[src/rtl/dat_rx_block_framer.sv]
// Receive framer for one SD DAT line: start-bit search, MSB-first deserialise, CRC16/end-bit check (CRC logic only with DAT_RX_CRC_CHECK_EN).
// Latency: word strobe the cycle after its last bit; done one cycle after the final end bit.
// Backpressure: none toward the card; a word completing while fifo_full=1 is dropped and flags overrun.
module dat_rx_block_framer #(
    parameter int WORD_W      = 32,
    parameter int BLOCK_BYTES = 512,
    parameter int TIMEOUT_W   = 16
) (
    input  logic                 sd_clock,
    input  logic                 reset,
    input  logic                 start,
    input  logic [3:0]           blocks,
    input  logic [TIMEOUT_W-1:0] TIMEOUT_REG,
    input  logic                 dat_in,
    input  logic                 fifo_full,
    output logic [WORD_W-1:0]    dataToFIFO,
    output logic                 write_enable,
    output logic                 busy,
    output logic                 done,
    output logic                 crc_error,
    output logic                 end_error,
    output logic                 overrun,
    output logic                 timeout
);

    localparam int BLOCK_BITS = BLOCK_BYTES * 8;
    localparam int BIT_W      = $clog2(BLOCK_BITS);
    localparam int WSEL_W     = $clog2(WORD_W);
    localparam logic [BIT_W-1:0] LAST_BIT = BIT_W'(BLOCK_BITS - 1);

    typedef enum logic [2:0] {
        IDLE,
        WAIT_START,
        DATA,
        CRC,
        END_BIT,
        DONE
    } state_t;

    state_t                state;
    state_t                state_nxt;
    logic [BIT_W-1:0]      bit_cnt;
    logic [3:0]            crc_cnt;
    logic [TIMEOUT_W-1:0]  tmo_cnt;
    logic [TIMEOUT_W-1:0]  tmo_nxt;
    logic                  tmo_hit;
    logic [3:0]            blk_cnt;
    logic [WORD_W-2:0]     shift_dat;
    logic                  word_vld;
    logic                  word_end;

    assign tmo_nxt  = tmo_cnt + 1'b1;
    assign tmo_hit  = (TIMEOUT_REG != '0) && (tmo_nxt == TIMEOUT_REG);
    assign word_end = (bit_cnt[WSEL_W-1:0] == {WSEL_W{1'b1}});

    always_ff @(posedge sd_clock or negedge reset) begin
        if (!reset) begin
            state <= IDLE;
        end else begin
            state <= state_nxt;
        end
    end

    always_comb begin
        state_nxt    = state;
        busy         = (state != IDLE);
        done         = (state == DONE);
        // the FIFO push is qualified by the full flag of the strobe cycle itself
        write_enable = word_vld & ~fifo_full;
        case (state)
            IDLE:       if (start) state_nxt = WAIT_START;
            WAIT_START: begin
                if (!dat_in) begin
                    state_nxt = DATA;
                end else if (tmo_hit) begin
                    state_nxt = DONE;
                end
            end
            DATA:       if (bit_cnt == LAST_BIT) state_nxt = CRC;
            CRC:        if (crc_cnt == 4'd15) state_nxt = END_BIT;
            END_BIT:    state_nxt = (blk_cnt == 4'd1) ? DONE : WAIT_START;
            DONE:       state_nxt = IDLE;
            default:    state_nxt = IDLE;
        endcase
    end

    always_ff @(posedge sd_clock or negedge reset) begin
        if (!reset) begin
            bit_cnt    <= '0;
            crc_cnt    <= '0;
            tmo_cnt    <= '0;
            blk_cnt    <= '0;
            shift_dat  <= '0;
            word_vld   <= 1'b0;
            dataToFIFO <= '0;
            end_error  <= 1'b0;
            overrun    <= 1'b0;
            timeout    <= 1'b0;
        end else begin
            word_vld <= 1'b0;
            if (word_vld && fifo_full) begin
                overrun <= 1'b1;
            end
            case (state)
                IDLE: begin
                    if (start) begin
                        end_error <= 1'b0;
                        overrun   <= 1'b0;
                        timeout   <= 1'b0;
                        blk_cnt   <= (blocks == 4'd0) ? 4'd1 : blocks;
                        tmo_cnt   <= '0;
                    end
                end
                WAIT_START: begin
                    if (!dat_in) begin
                        bit_cnt <= '0;
                        crc_cnt <= '0;
                    end else begin
                        tmo_cnt <= tmo_nxt;
                        if (tmo_hit) begin
                            timeout <= 1'b1;
                        end
                    end
                end
                DATA: begin
                    shift_dat <= {shift_dat[WORD_W-3:0], dat_in};
                    bit_cnt   <= bit_cnt + 1'b1;
                    if (word_end) begin
                        dataToFIFO <= {shift_dat, dat_in};
                        word_vld   <= 1'b1;
                    end
                end
                CRC: begin
                    crc_cnt <= crc_cnt + 1'b1;
                end
                END_BIT: begin
                    if (!dat_in) begin
                        end_error <= 1'b1;
                    end
                    blk_cnt <= blk_cnt - 1'b1;
                    tmo_cnt <= '0;
                end
                default: ;
            endcase
        end
    end

`ifdef DAT_RX_CRC_CHECK_EN
    logic [15:0] crc_calc;
    logic [14:0] crc_rx;

    function automatic logic [15:0] crc16_step(input logic [15:0] c, input logic d);
        logic fb;
        fb = c[15] ^ d;
        return {c[14:0], 1'b0} ^ (fb ? 16'h1021 : 16'h0000);
    endfunction

    always_ff @(posedge sd_clock or negedge reset) begin
        if (!reset) begin
            crc_calc  <= '0;
            crc_rx    <= '0;
            crc_error <= 1'b0;
        end else begin
            case (state)
                IDLE: if (start) crc_error <= 1'b0;
                WAIT_START: if (!dat_in) crc_calc <= '0;
                DATA: crc_calc <= crc16_step(crc_calc, dat_in);
                CRC: begin
                    crc_rx <= {crc_rx[13:0], dat_in};
                    if ((crc_cnt == 4'd15) && ({crc_rx, dat_in} != crc_calc)) begin
                        crc_error <= 1'b1;
                    end
                end
                default: ;
            endcase
        end
    end
`else
    assign crc_error = 1'b0;
`endif

endmodule

[config.mk]
export PLATFORM = ihp-sg13g2
export DESIGN_NAME = dat_rx_block_framer
export DESIGN_NICKNAME = d
export VERILOG_FILES = /design/src/rtl/dat_rx_block_framer.sv
export SDC_FILE = /design/constraint.sdc
export NUM_CORES = 1
export LEC_CHECK = 0
export BUFFER_PORTS_ARGS = -buffer_cell sg13g2_buf_2
export CORE_AREA = 35 35 172 175
export CTS_CLUSTER_DIAMETER = 200
export DETAILED_ROUTE_END_ITERATION = 8
export DIE_AREA = 0 0 207 210
export MAX_ROUTING_LAYER = Metal4
export PLACE_DENSITY = 0.79
export SLEW_MARGIN = 0
export SYNTH_ARGS = -nofsm -noshare
export SYNTH_HDL_FRONTEND = slang
export SYNTH_SLANG_ARGS = --single-unit
[constraint.sdc]
create_clock -name sd_clock -period 3 [get_ports sd_clock]
set_clock_uncertainty 0.1 [all_clocks]
set_input_delay 0.6 -clock sd_clock [delete_from_list [all_inputs] [get_ports sd_clock]]
set_output_delay 0.6 -clock sd_clock [all_outputs]
set_load 0.02 [all_outputs]
==> results of run 1 <==
==> layout by cell type (no fill, tap or decap), types with 2 or more instances in the layout <==
cell type,instances
a21o_1,12
a21oi_1,20
a221oi_1,2
a22oi_1,7
and2_1,12
and3_1,7
and4_1,9
buf_1,44
buf_2,62
buf_8,16
dfrbpq_1,106
inv_1,24
mux2_1,66
mux2_2,2
nand2_1,28
nand2b_1,8
nand3_1,13
nand3b_1,3
nand4_1,16
nor2_1,26
nor2_2,2
nor2b_1,5
nor3_1,15
nor4_1,9
o21ai_1,58
or4_1,2
xnor2_1,8
xor2_1,7
==> state kept, by name (all words and copies together) (netlist names) <==
register	cells
bit_cnt	12
blk_cnt	4
crc_cnt	4
dataToFIFO	32
end_error	1
overrun	1
shift_dat	31
state	3
timeout	1
tmo_cnt	16
word_vld	1
==> worst paths after layout <==
path | from | end | cells after the start
setup / recovery | state[0] | busy | 6
setup reg to reg | bit_cnt[0] | dataToFIFO[0] | 6
hold / removal | timeout | timeout | 2
max in group asynchronous | reset | shift_dat[24] | 4
min in group asynchronous | reset | bit_cnt[3] | 1
hold reg to reg | timeout | timeout | 2
==> report_power, final <==
group / switching [mW] / internal, mW
registers: 0.120 / 2.21
logic: 0.393 / 0.327
clock network: 0.320 / 0.408
==> metal layers <==
| layer | vias up | global-route usage | wire length [um] |
|---|---|---|---|
| Metal1 | 2050 | - | - |
| Metal2 | 1794 | 0.123 | 8790 |
| Metal3 | 58 | 0.0850 | 7620 |
| Metal4 | 0 | 0 | 271 |
| Metal5 | - | - | 0 |
==> metrics by stage <==
stage / util / instances / hold slack (ns) / power (mW) / setup WS (ns)
2_1_floorplan: - / 508 / 0.170 / 2.90 / 1.37
3_3_place_gp: 0.545 / 573 / 0.181 / 3.03 / 1.22
3_5_place_dp: 0.545 / 573 / 0.178 / 3.07 / 1.17
4_1_cts: 0.568 / 596 / 0.200 / 3.80 / 1.09
5_1_grt: 0.568 / 596 / 0.207 / 3.93 / 0.985
6_report: 0.568 / 596 / 0.197 / 3.78 / 1.09
==> area by class of cell <==
| class | count | share of cell area |
|---|---|---|
| Clock inverter | 6 | 0.00309 |
| Inverter | 18 | 0.00927 |
| Multi-Input combinational cell | 342 | 0.375 |
| Sequential cell | 106 | 0.491 |
| Clock buffer | 17 | 0.0371 |
| Tie cell | 1 | 0.000687 |
| Timing Repair Buffer | 106 | 0.0835 |
==> worst register-to-register path: stages, from the launching register on <==
cell and delay, ns:
dfrbpq_1 0.21, and4_1 0.25, nand2_1 0.11, nor2_1 0.29, buf_1 0.25, buf_1 0.25, mux2_1 0.21
==> kinds of logic after synthesis <==
group,Yosys count
flip-flops,106
AO/OA/AOI/OAI,99
multiplexers,69
other,1
buffers and inverters,59
AND/OR/NAND/NOR,159
XOR/XNOR,15
==> flow_summary.json, run 1 <==
{
  "clkTransAtPathRegs_ns": 0.04,
  "drv_fanout": 1,
  "fin_nets": 617,
  "synth_xor_xnor_area_share": 0.0224,
  "initial_core_util": 0.522,
  "synthFlopType": "dfrbpq_1",
  "ff_latch_area_sq_um": 5190,
  "multi_input_area_sq_um": 3960,
  "status": "finished, violations left",
  "finalHoldViolations": 0,
  "fin_crit_sh": 0.636,
  "syn-instance-count": 508,
  "relSlewSlack": 0.864,
  "postLayoutCellArea_sq_um": 10600,
  "crit_family": "buffers and inverters",
  "tightest_slew_ns": 0.342,
  "ir_worst_vdd_v": 0.00293,
  "worstSetupEndpointType": "output port",
  "drtIter0Drc": 193,
  "crit_chain": "buf_1 > inv_1 > nand2_1 > nor2_1 > inv_1 > buf_2",
  "core-area_sq_um": 18600,
  "synth.avg_cell_area_sq_um": 19.1,
  "grt_pass1_vias": 4035,
  "crit_buf_inv": 4,
  "syn_nets": 533,
  "hold_class": "register to register",
  "post-cts-setup-buffer-count": 0,
  "synthMuxAreaShare": 0.131,
  "cts_buffer_depth": 2,
  "cpMostUsedCell": "inv_1",
  "synth_area_leaders": "dfrbpq_1, mux2_1, o21ai_1",
  "cts_hold_buf": 0,
  "grt_pass1_wl_um": 26600,
  "p_leak_nw": 565,
  "report.final.slew_viol_count": 0,
  "yosysTopAreaCell": "dfrbpq_1",
  "synth_compound_area_frac": 0.0993,
  "cap_violations": 0,
  "die_w_um": 207,
  "slowest_delay_ns": 0.18,
  "start_kind": "register",
  "via_count": 3902,
  "reg2reg_slack_ns": 1.20,
  "tns_ns": 0,
  "cts_resized": 0,
  "diodes": 0,
  "critical_path.max_fanout": 8,
  "p_per_area_nw_per_um2": 357,
  "area_growth_pct": 8.74,
  "ys_seq_area_frac": 0.534,
  "cts_tree": "done",
  "placed_area_sq_um": 10100,
  "cts_root_buffer": "buf_4",
  "ys_warn_count": 1,
  "syn-cell-area_sq_um": 9720,
  "synth.distinct_cells": 36,
  "worstPathArrival_ns": 1.21,
  "synth.top_cell.area_share": 0.534,
  "ios": 64,
  "fillers": 963,
  "die_area_sq_um": 43500,
  "post_drt_wl_per_cell_um": 28.0,
  "cts.sinks": 106,
  "clk_latency_ns": 0.33,
  "setup_viol": 0,
  "violations": "fanout limit",
  "io_buffers": 62,
  "synth_comb_area_leader": "simple AND/OR/NAND/NOR gates",
  "layout-drive-gt1-share": 0.143,
  "grt_max_degree": 17,
  "vias_per_cell": 6.55,
  "yosysMostFrequentCell": "dfrbpq_1",
  "cp_slowest_cell": "dfrbpq_1",
  "drcViolationCount": 0,
  "ys_ff_latch": 106,
  "grt_overflow": 0,
  "dr.pass1.iters": 4,
  "gp_congestion": 0.666,
  "min_period_ns": 1.91,
  "antenna_found_initial": 0,
  "die_h_um": 210,
  "dpl.hpwl_um": 13200,
  "synthSimpleGateAreaFrac": 0.155,
  "numCtsBuffers": 17,
  "rsz0062_at_grt": "no",
  "antenna_left": 0,
  "nWellTaps": 0,
  "fmax_mhz": 524,
  "synth_commonest_cells": "dfrbpq_1, mux2_1, o21ai_1",
  "ctsHtreeMaxLevel": 4,
  "crit_type": "register to output port",
  "wirelength_um": 16700,
  "rows": 36,
  "cp_data_required_time_ns": 2.30,
  "grt_usage": 0.0706
}
Power figures use the tool's default switching activity.
==> inputs of run 2 (changes only) <==
==> constraint.sdc (replaced) <==
create_clock -name sd_clock -period 1.8 [get_ports sd_clock]
set_clock_uncertainty 0.1 [all_clocks]
set_input_delay 0.36 -clock sd_clock [delete_from_list [all_inputs] [get_ports sd_clock]]
set_output_delay 0.36 -clock sd_clock [all_outputs]
set_load 0.02 [all_outputs]
==> flow_summary.json, run 2 (same netlist as run 1, synthesis figures left out) <==
{
  "die_h_um": 210,
  "crit_family": "buffers and inverters",
  "cts_root_buffer": "buf_4",
  "cts_resized": 0,
  "crit_buf_inv": 4,
  "grt_pass1_wl_um": 26800,
  "die_w_um": 207,
  "ir_worst_vdd_v": 0.00452,
  "clkTransAtPathRegs_ns": 0.04,
  "largest_register_ff_count": 32,
  "initial_core_util": 0.522,
  "final_common_cell": "dfrbpq_1",
  "use_metal3": 0.0834,
  "core-area_sq_um": 18600,
  "vias_per_cell": 6.61,
  "setup_viol": 0,
  "die_area_sq_um": 43500,
  "critical_path.max_fanout": 5,
  "io_buffers": 62,
  "fin_cells": 608,
  "cp_slowest_cell": "dfrbpq_1",
  "via_count": 4016,
  "cpMostUsedCell": "inv_1",
  "fillers": 949,
  "dr.pass1.iters": 4,
  "cts_buffer_depth": 2,
  "min_period_ns": 1.65,
  "slowest_delay_ns": 0.20,
  "cts_tree": "done",
  "finalHoldViolations": 0,
  "grt_usage": 0.0721,
  "crit_type": "register to output port",
  "tightest_slew_ns": 0.293,
  "dp_cells": 585,
  "drtIter0Drc": 307,
  "cts.sinks": 106,
  "area_growth_pct": 9.75,
  "setup_ws_ns": 0.151,
  "multi_input_area_sq_um": 3960,
  "fmax_mhz": 607,
  "layout-drive-gt1-share": 0.145,
  "grt_overflow": 0,
  "fin_crit_sh": 0.916,
  "clk_latency_ns": 0.34,
  "numCtsBuffers": 17,
  "grtUsagemetal4": 0.00168,
  "reg2reg_slack_ns": 0.17,
  "relSlewSlack": 0.883,
  "grt_max_degree": 17,
  "ctsHtreeMaxLevel": 4,
  "p_leak_nw": 564,
  "tns_ns": 0,
  "cp_data_required_time_ns": 1.34,
  "ios": 64,
  "fin_nets": 629,
  "gp_congestion": 0.667,
  "diodes": 0,
  "antenna_found_initial": 0,
  "ff_latch_area_sq_um": 5190,
  "worstPathArrival_ns": 1.19,
  "worstSetupEndpointType": "output port",
  "nWellTaps": 0,
  "cap_violations": 0,
  "drcViolationCount": 0,
  "antenna_left": 0,
  "hold_class": "input pin to register",
  "post-cts-setup-buffer-count": 0,
  "rsz0062_at_grt": "no",
  "violations": "fanout limit",
  "report.final.slew_viol_count": 0,
  "post_drt_wl_per_cell_um": 28.2,
  "reg_top3": "dataToFIFO (32), shift_dat (31), tmo_cnt (16)",
  "start_kind": "register",
  "regMostFlops": "dataToFIFO",
  "grtUsagemetal2": 0.129,
  "top_usage_layer": "Metal2",
  "final_cell_mix": "dfrbpq_1, mux2_1, buf_2",
  "rows": 36,
  "wirelength_um": 17200,
  "dpl.hpwl_um": 13500,
  "pre_cts_ws_ns": 0.215,
  "cts_hold_buf": 0,
  "grt_pass1_vias": 4022,
  "crit_chain": "buf_1 > inv_1 > nand2_1 > nor2_1 > inv_1 > buf_2",
  "drv_fanout": 1,
  "status": "finished, violations left",
  "p_per_area_nw_per_um2": 594
}
[run 2: changes by cell type in the layout (fill, tap and decap cells not counted)]
cell and delta:
buf_1 +9, buf_2 +2, buf_4 +1
[run 2: worst paths after layout]
path                                 start  depth (start not counted)           end
max in group asynchronous            reset                          3  shift_dat[2]
worst min register to register     overrun                          2       overrun
worst min-delay path                 start                          2       overrun
worst max register to register  tmo_cnt[1]                          7       timeout
worst max-delay path              state[0]                          6          busy
min in group asynchronous            reset                          1    tmo_cnt[7]
[run 2: power breakdown]
group / switching, mW / internal [mW]
registers: 0.203 / 3.68
logic: 0.678 / 0.561
clock network: 0.529 / 0.681
total: 1.41 / 4.92
[run 2: area by class of cell]
type                    instances  area share
clock buffers                  17      0.0368
repair buffers                118      0.0919
multi-input cells             342       0.371
tie cells                       1    0.000681
flip-flops and latches        106       0.487
inverters                      18     0.00919
clock inverters                 6     0.00306
[run 2: stage by stage]
stage | area, sq um | hold slack, ns | total power [mW] | utilization
after global routing | 10700 | 0.0622 | 6.59 | 0.573
after floorplan | 9720 | 0.170 | 4.83 | -
after CTS | 10700 | 0.0818 | 6.37 | 0.573
final | 10700 | 0.101 | 6.33 | 0.573
after detailed placement | 10200 | 0.186 | 5.15 | 0.550
after global placement | 10200 | 0.181 | 5.07 | 0.550
[run 2: per-layer routing]
layer   up-vias  wire [um]
Metal5        -          0
Metal4        0        580
Metal3      127       7560
Metal2     1804       9020
Metal1     2085          -
==> inputs of run 3 (changes only) <==
--- a/config.mk
+++ b/config.mk
@@ -11,7 +11,7 @@
 export DETAILED_ROUTE_END_ITERATION = 8
 export DIE_AREA = 0 0 207 210
 export MAX_ROUTING_LAYER = Metal4
-export PLACE_DENSITY = 0.79
+export PLACE_DENSITY_LB_ADDON = 0.15
 export SLEW_MARGIN = 0
 export SYNTH_ARGS = -nofsm -noshare
 export SYNTH_HDL_FRONTEND = slang
==> flow_summary.json, run 3 (same netlist as run 1, synthesis figures left out) <==
{
  "diodes": 0,
  "wl_metal4_um": 262,
  "route.metal3.wl_um": 7350,
  "p_leak_nw": 555,
  "dp_cells": 586,
  "vias_per_cell": 6.37,
  "cts_resized": 0,
  "die_h_um": 210,
  "gp_congestion": 0.660,
  "dr.pass1.iters": 4,
  "nWellTaps": 0,
  "initial_core_util": 0.522,
  "critical_path.max_fanout": 7,
  "grt_pass1_vias": 4016,
  "drv_fanout": 1,
  "relSlewSlack": 0.861,
  "clk_latency_ns": 0.33,
  "r2r_end": "state[2]",
  "final_cell_mix": "dfrbpq_1, buf_2, mux2_1",
  "clkTransAtPathRegs_ns": 0.04,
  "rsz0062_at_grt": "no",
  "post-cts-setup-buffer-count": 0,
  "io_buffers": 62,
  "grt_overflow": 0,
  "tightest_slew_ns": 0.349,
  "setup_viol": 0,
  "fillers": 975,
  "crit_type": "register to output port",
  "numCtsBuffers": 17,
  "antenna_left": 0,
  "crit_start": "state[0]",
  "regMostFlops": "dataToFIFO",
  "finalHoldViolations": 0,
  "status": "finished, violations left",
  "start_kind": "register",
  "postLayoutCellArea_sq_um": 10700,
  "p_sw_frac": 0.222,
  "fin_hold_ws_ns": 0.110,
  "ctsHtreeMaxLevel": 4,
  "final_common_cell": "dfrbpq_1",
  "wirelength_um": 16500,
  "ir_worst_vdd_v": 0.00722,
  "p_clk_frac": 0.195,
  "pre_cts_ws_ns": 0.222,
  "drcViolationCount": 0,
  "ios": 64,
  "cts_root_buffer": "buf_4",
  "cts_tree": "done",
  "p_int_mw": 4.92,
  "min_period_ns": 1.61,
  "cp-endpoint": "busy",
  "cts.sinks": 106,
  "core-area_sq_um": 18600,
  "p_per_area_nw_per_um2": 593,
  "hold_class": "input pin to register",
  "worstPathArrival_ns": 1.15,
  "drtIter0Drc": 178,
  "die_w_um": 207,
  "power_frac_seq": 0.612,
  "dpl.hpwl_um": 12900,
  "largest_register_ff_count": 32,
  "grt_usage": 0.0698,
  "comb_power_share": 0.192,
  "fmax_mhz": 621,
  "cts_buffer_depth": 2,
  "post_drt_wl_per_cell_um": 27.0,
  "rows": 36,
  "cap_violations": 0,
  "worstSetupEndpointType": "output port",
  "cp_data_required_time_ns": 1.34,
  "p_sw_mw": 1.40,
  "grt_max_degree": 17,
  "antenna_found_initial": 0,
  "via_count": 3882,
  "tns_ns": 0,
  "fin_cells": 609,
  "worst_r2r_path_depth": 6,
  "layout-drive-gt1-share": 0.148,
  "setup_ws_ns": 0.190,
  "grt_pass1_wl_um": 25900,
  "r2r_start": "tmo_cnt[0]",
  "die_area_sq_um": 43500,
  "fin_crit_sh": 0.894,
  "reg2reg_slack_ns": 0.24,
  "placed_area_sq_um": 10200,
  "min_delay_path_depth": 2,
  "wl_metal2_um": 8840,
  "cts_hold_buf": 0,
  "violations": "fanout limit",
  "report.final.slew_viol_count": 0,
  "fin_nets": 630,
  "reg_top3": "dataToFIFO (32), shift_dat (31), tmo_cnt (16)",
  "area_growth_pct": 9.80
}
[run 3: cell count changes in the layout (fill, tap and decap cells not counted), sizes merged]
cell,before,now
buf,135,136
[run 3: final cells by class]
type	count	area (sq um)	share of cell area
sequential	106	5190	0.487
multi-input combinational	342	3960	0.371
timing repair buffer	119	985	0.0923
clock buffer	17	392	0.0367
inverter	18	98.0	0.00918
clock inverter	6	32.7	0.00306
tie	1	7.26	0.000680
[run 3: worst max-delay path, cell delays in order, from the launching register on]
cell,delay (ns)
dfrbpq_1,0.19
buf_1,0.13
inv_1,0.10
nand2_1,0.12
nor2_1,0.13
inv_1,0.05
buf_2,0.10
[run 3: how the worst min path moves through the flow]
stage                     from    endpoint  slack (ns)
floorplan           bit_cnt[7]  bit_cnt[7]        0.17
global placement       overrun     overrun        0.18
detailed placement     overrun     overrun        0.18
CTS                      start     overrun        0.10
global route             start     overrun        0.10
finish                   start     overrun        0.11
[run 3: per-layer routing]
metal	global-route usage	share of wire	vias to the layer above
Metal1	-	-	2079
Metal2	0.124	0.54	1753
Metal3	0.0823	0.45	50
Metal4	0	0.016	0
Metal5	-	0	-
[run 3: power by group through the flow]
| stage | Clock (mW) | Sequential [mW] | Combinational (mW) |
|---|---|---|---|
| floorplan | 0 | 3.84 | 0.996 |
| global placement | 0 | 3.90 | 1.20 |
| detailed placement | 0 | 3.91 | 1.22 |
| CTS | 1.27 | 3.87 | 1.22 |
| global route | 1.36 | 3.90 | 1.35 |
| finish | 1.24 | 3.87 | 1.22 |
[run 3: through the flow]
| step | power [mW] | util |
|---|---|---|
| after global routing | 6.60 | 0.573 |
| final | 6.32 | 0.573 |
| after CTS | 6.37 | 0.573 |
| after detailed placement | 5.12 | 0.550 |
| after global placement | 5.10 | 0.550 |
| after floorplan | 4.83 | - |
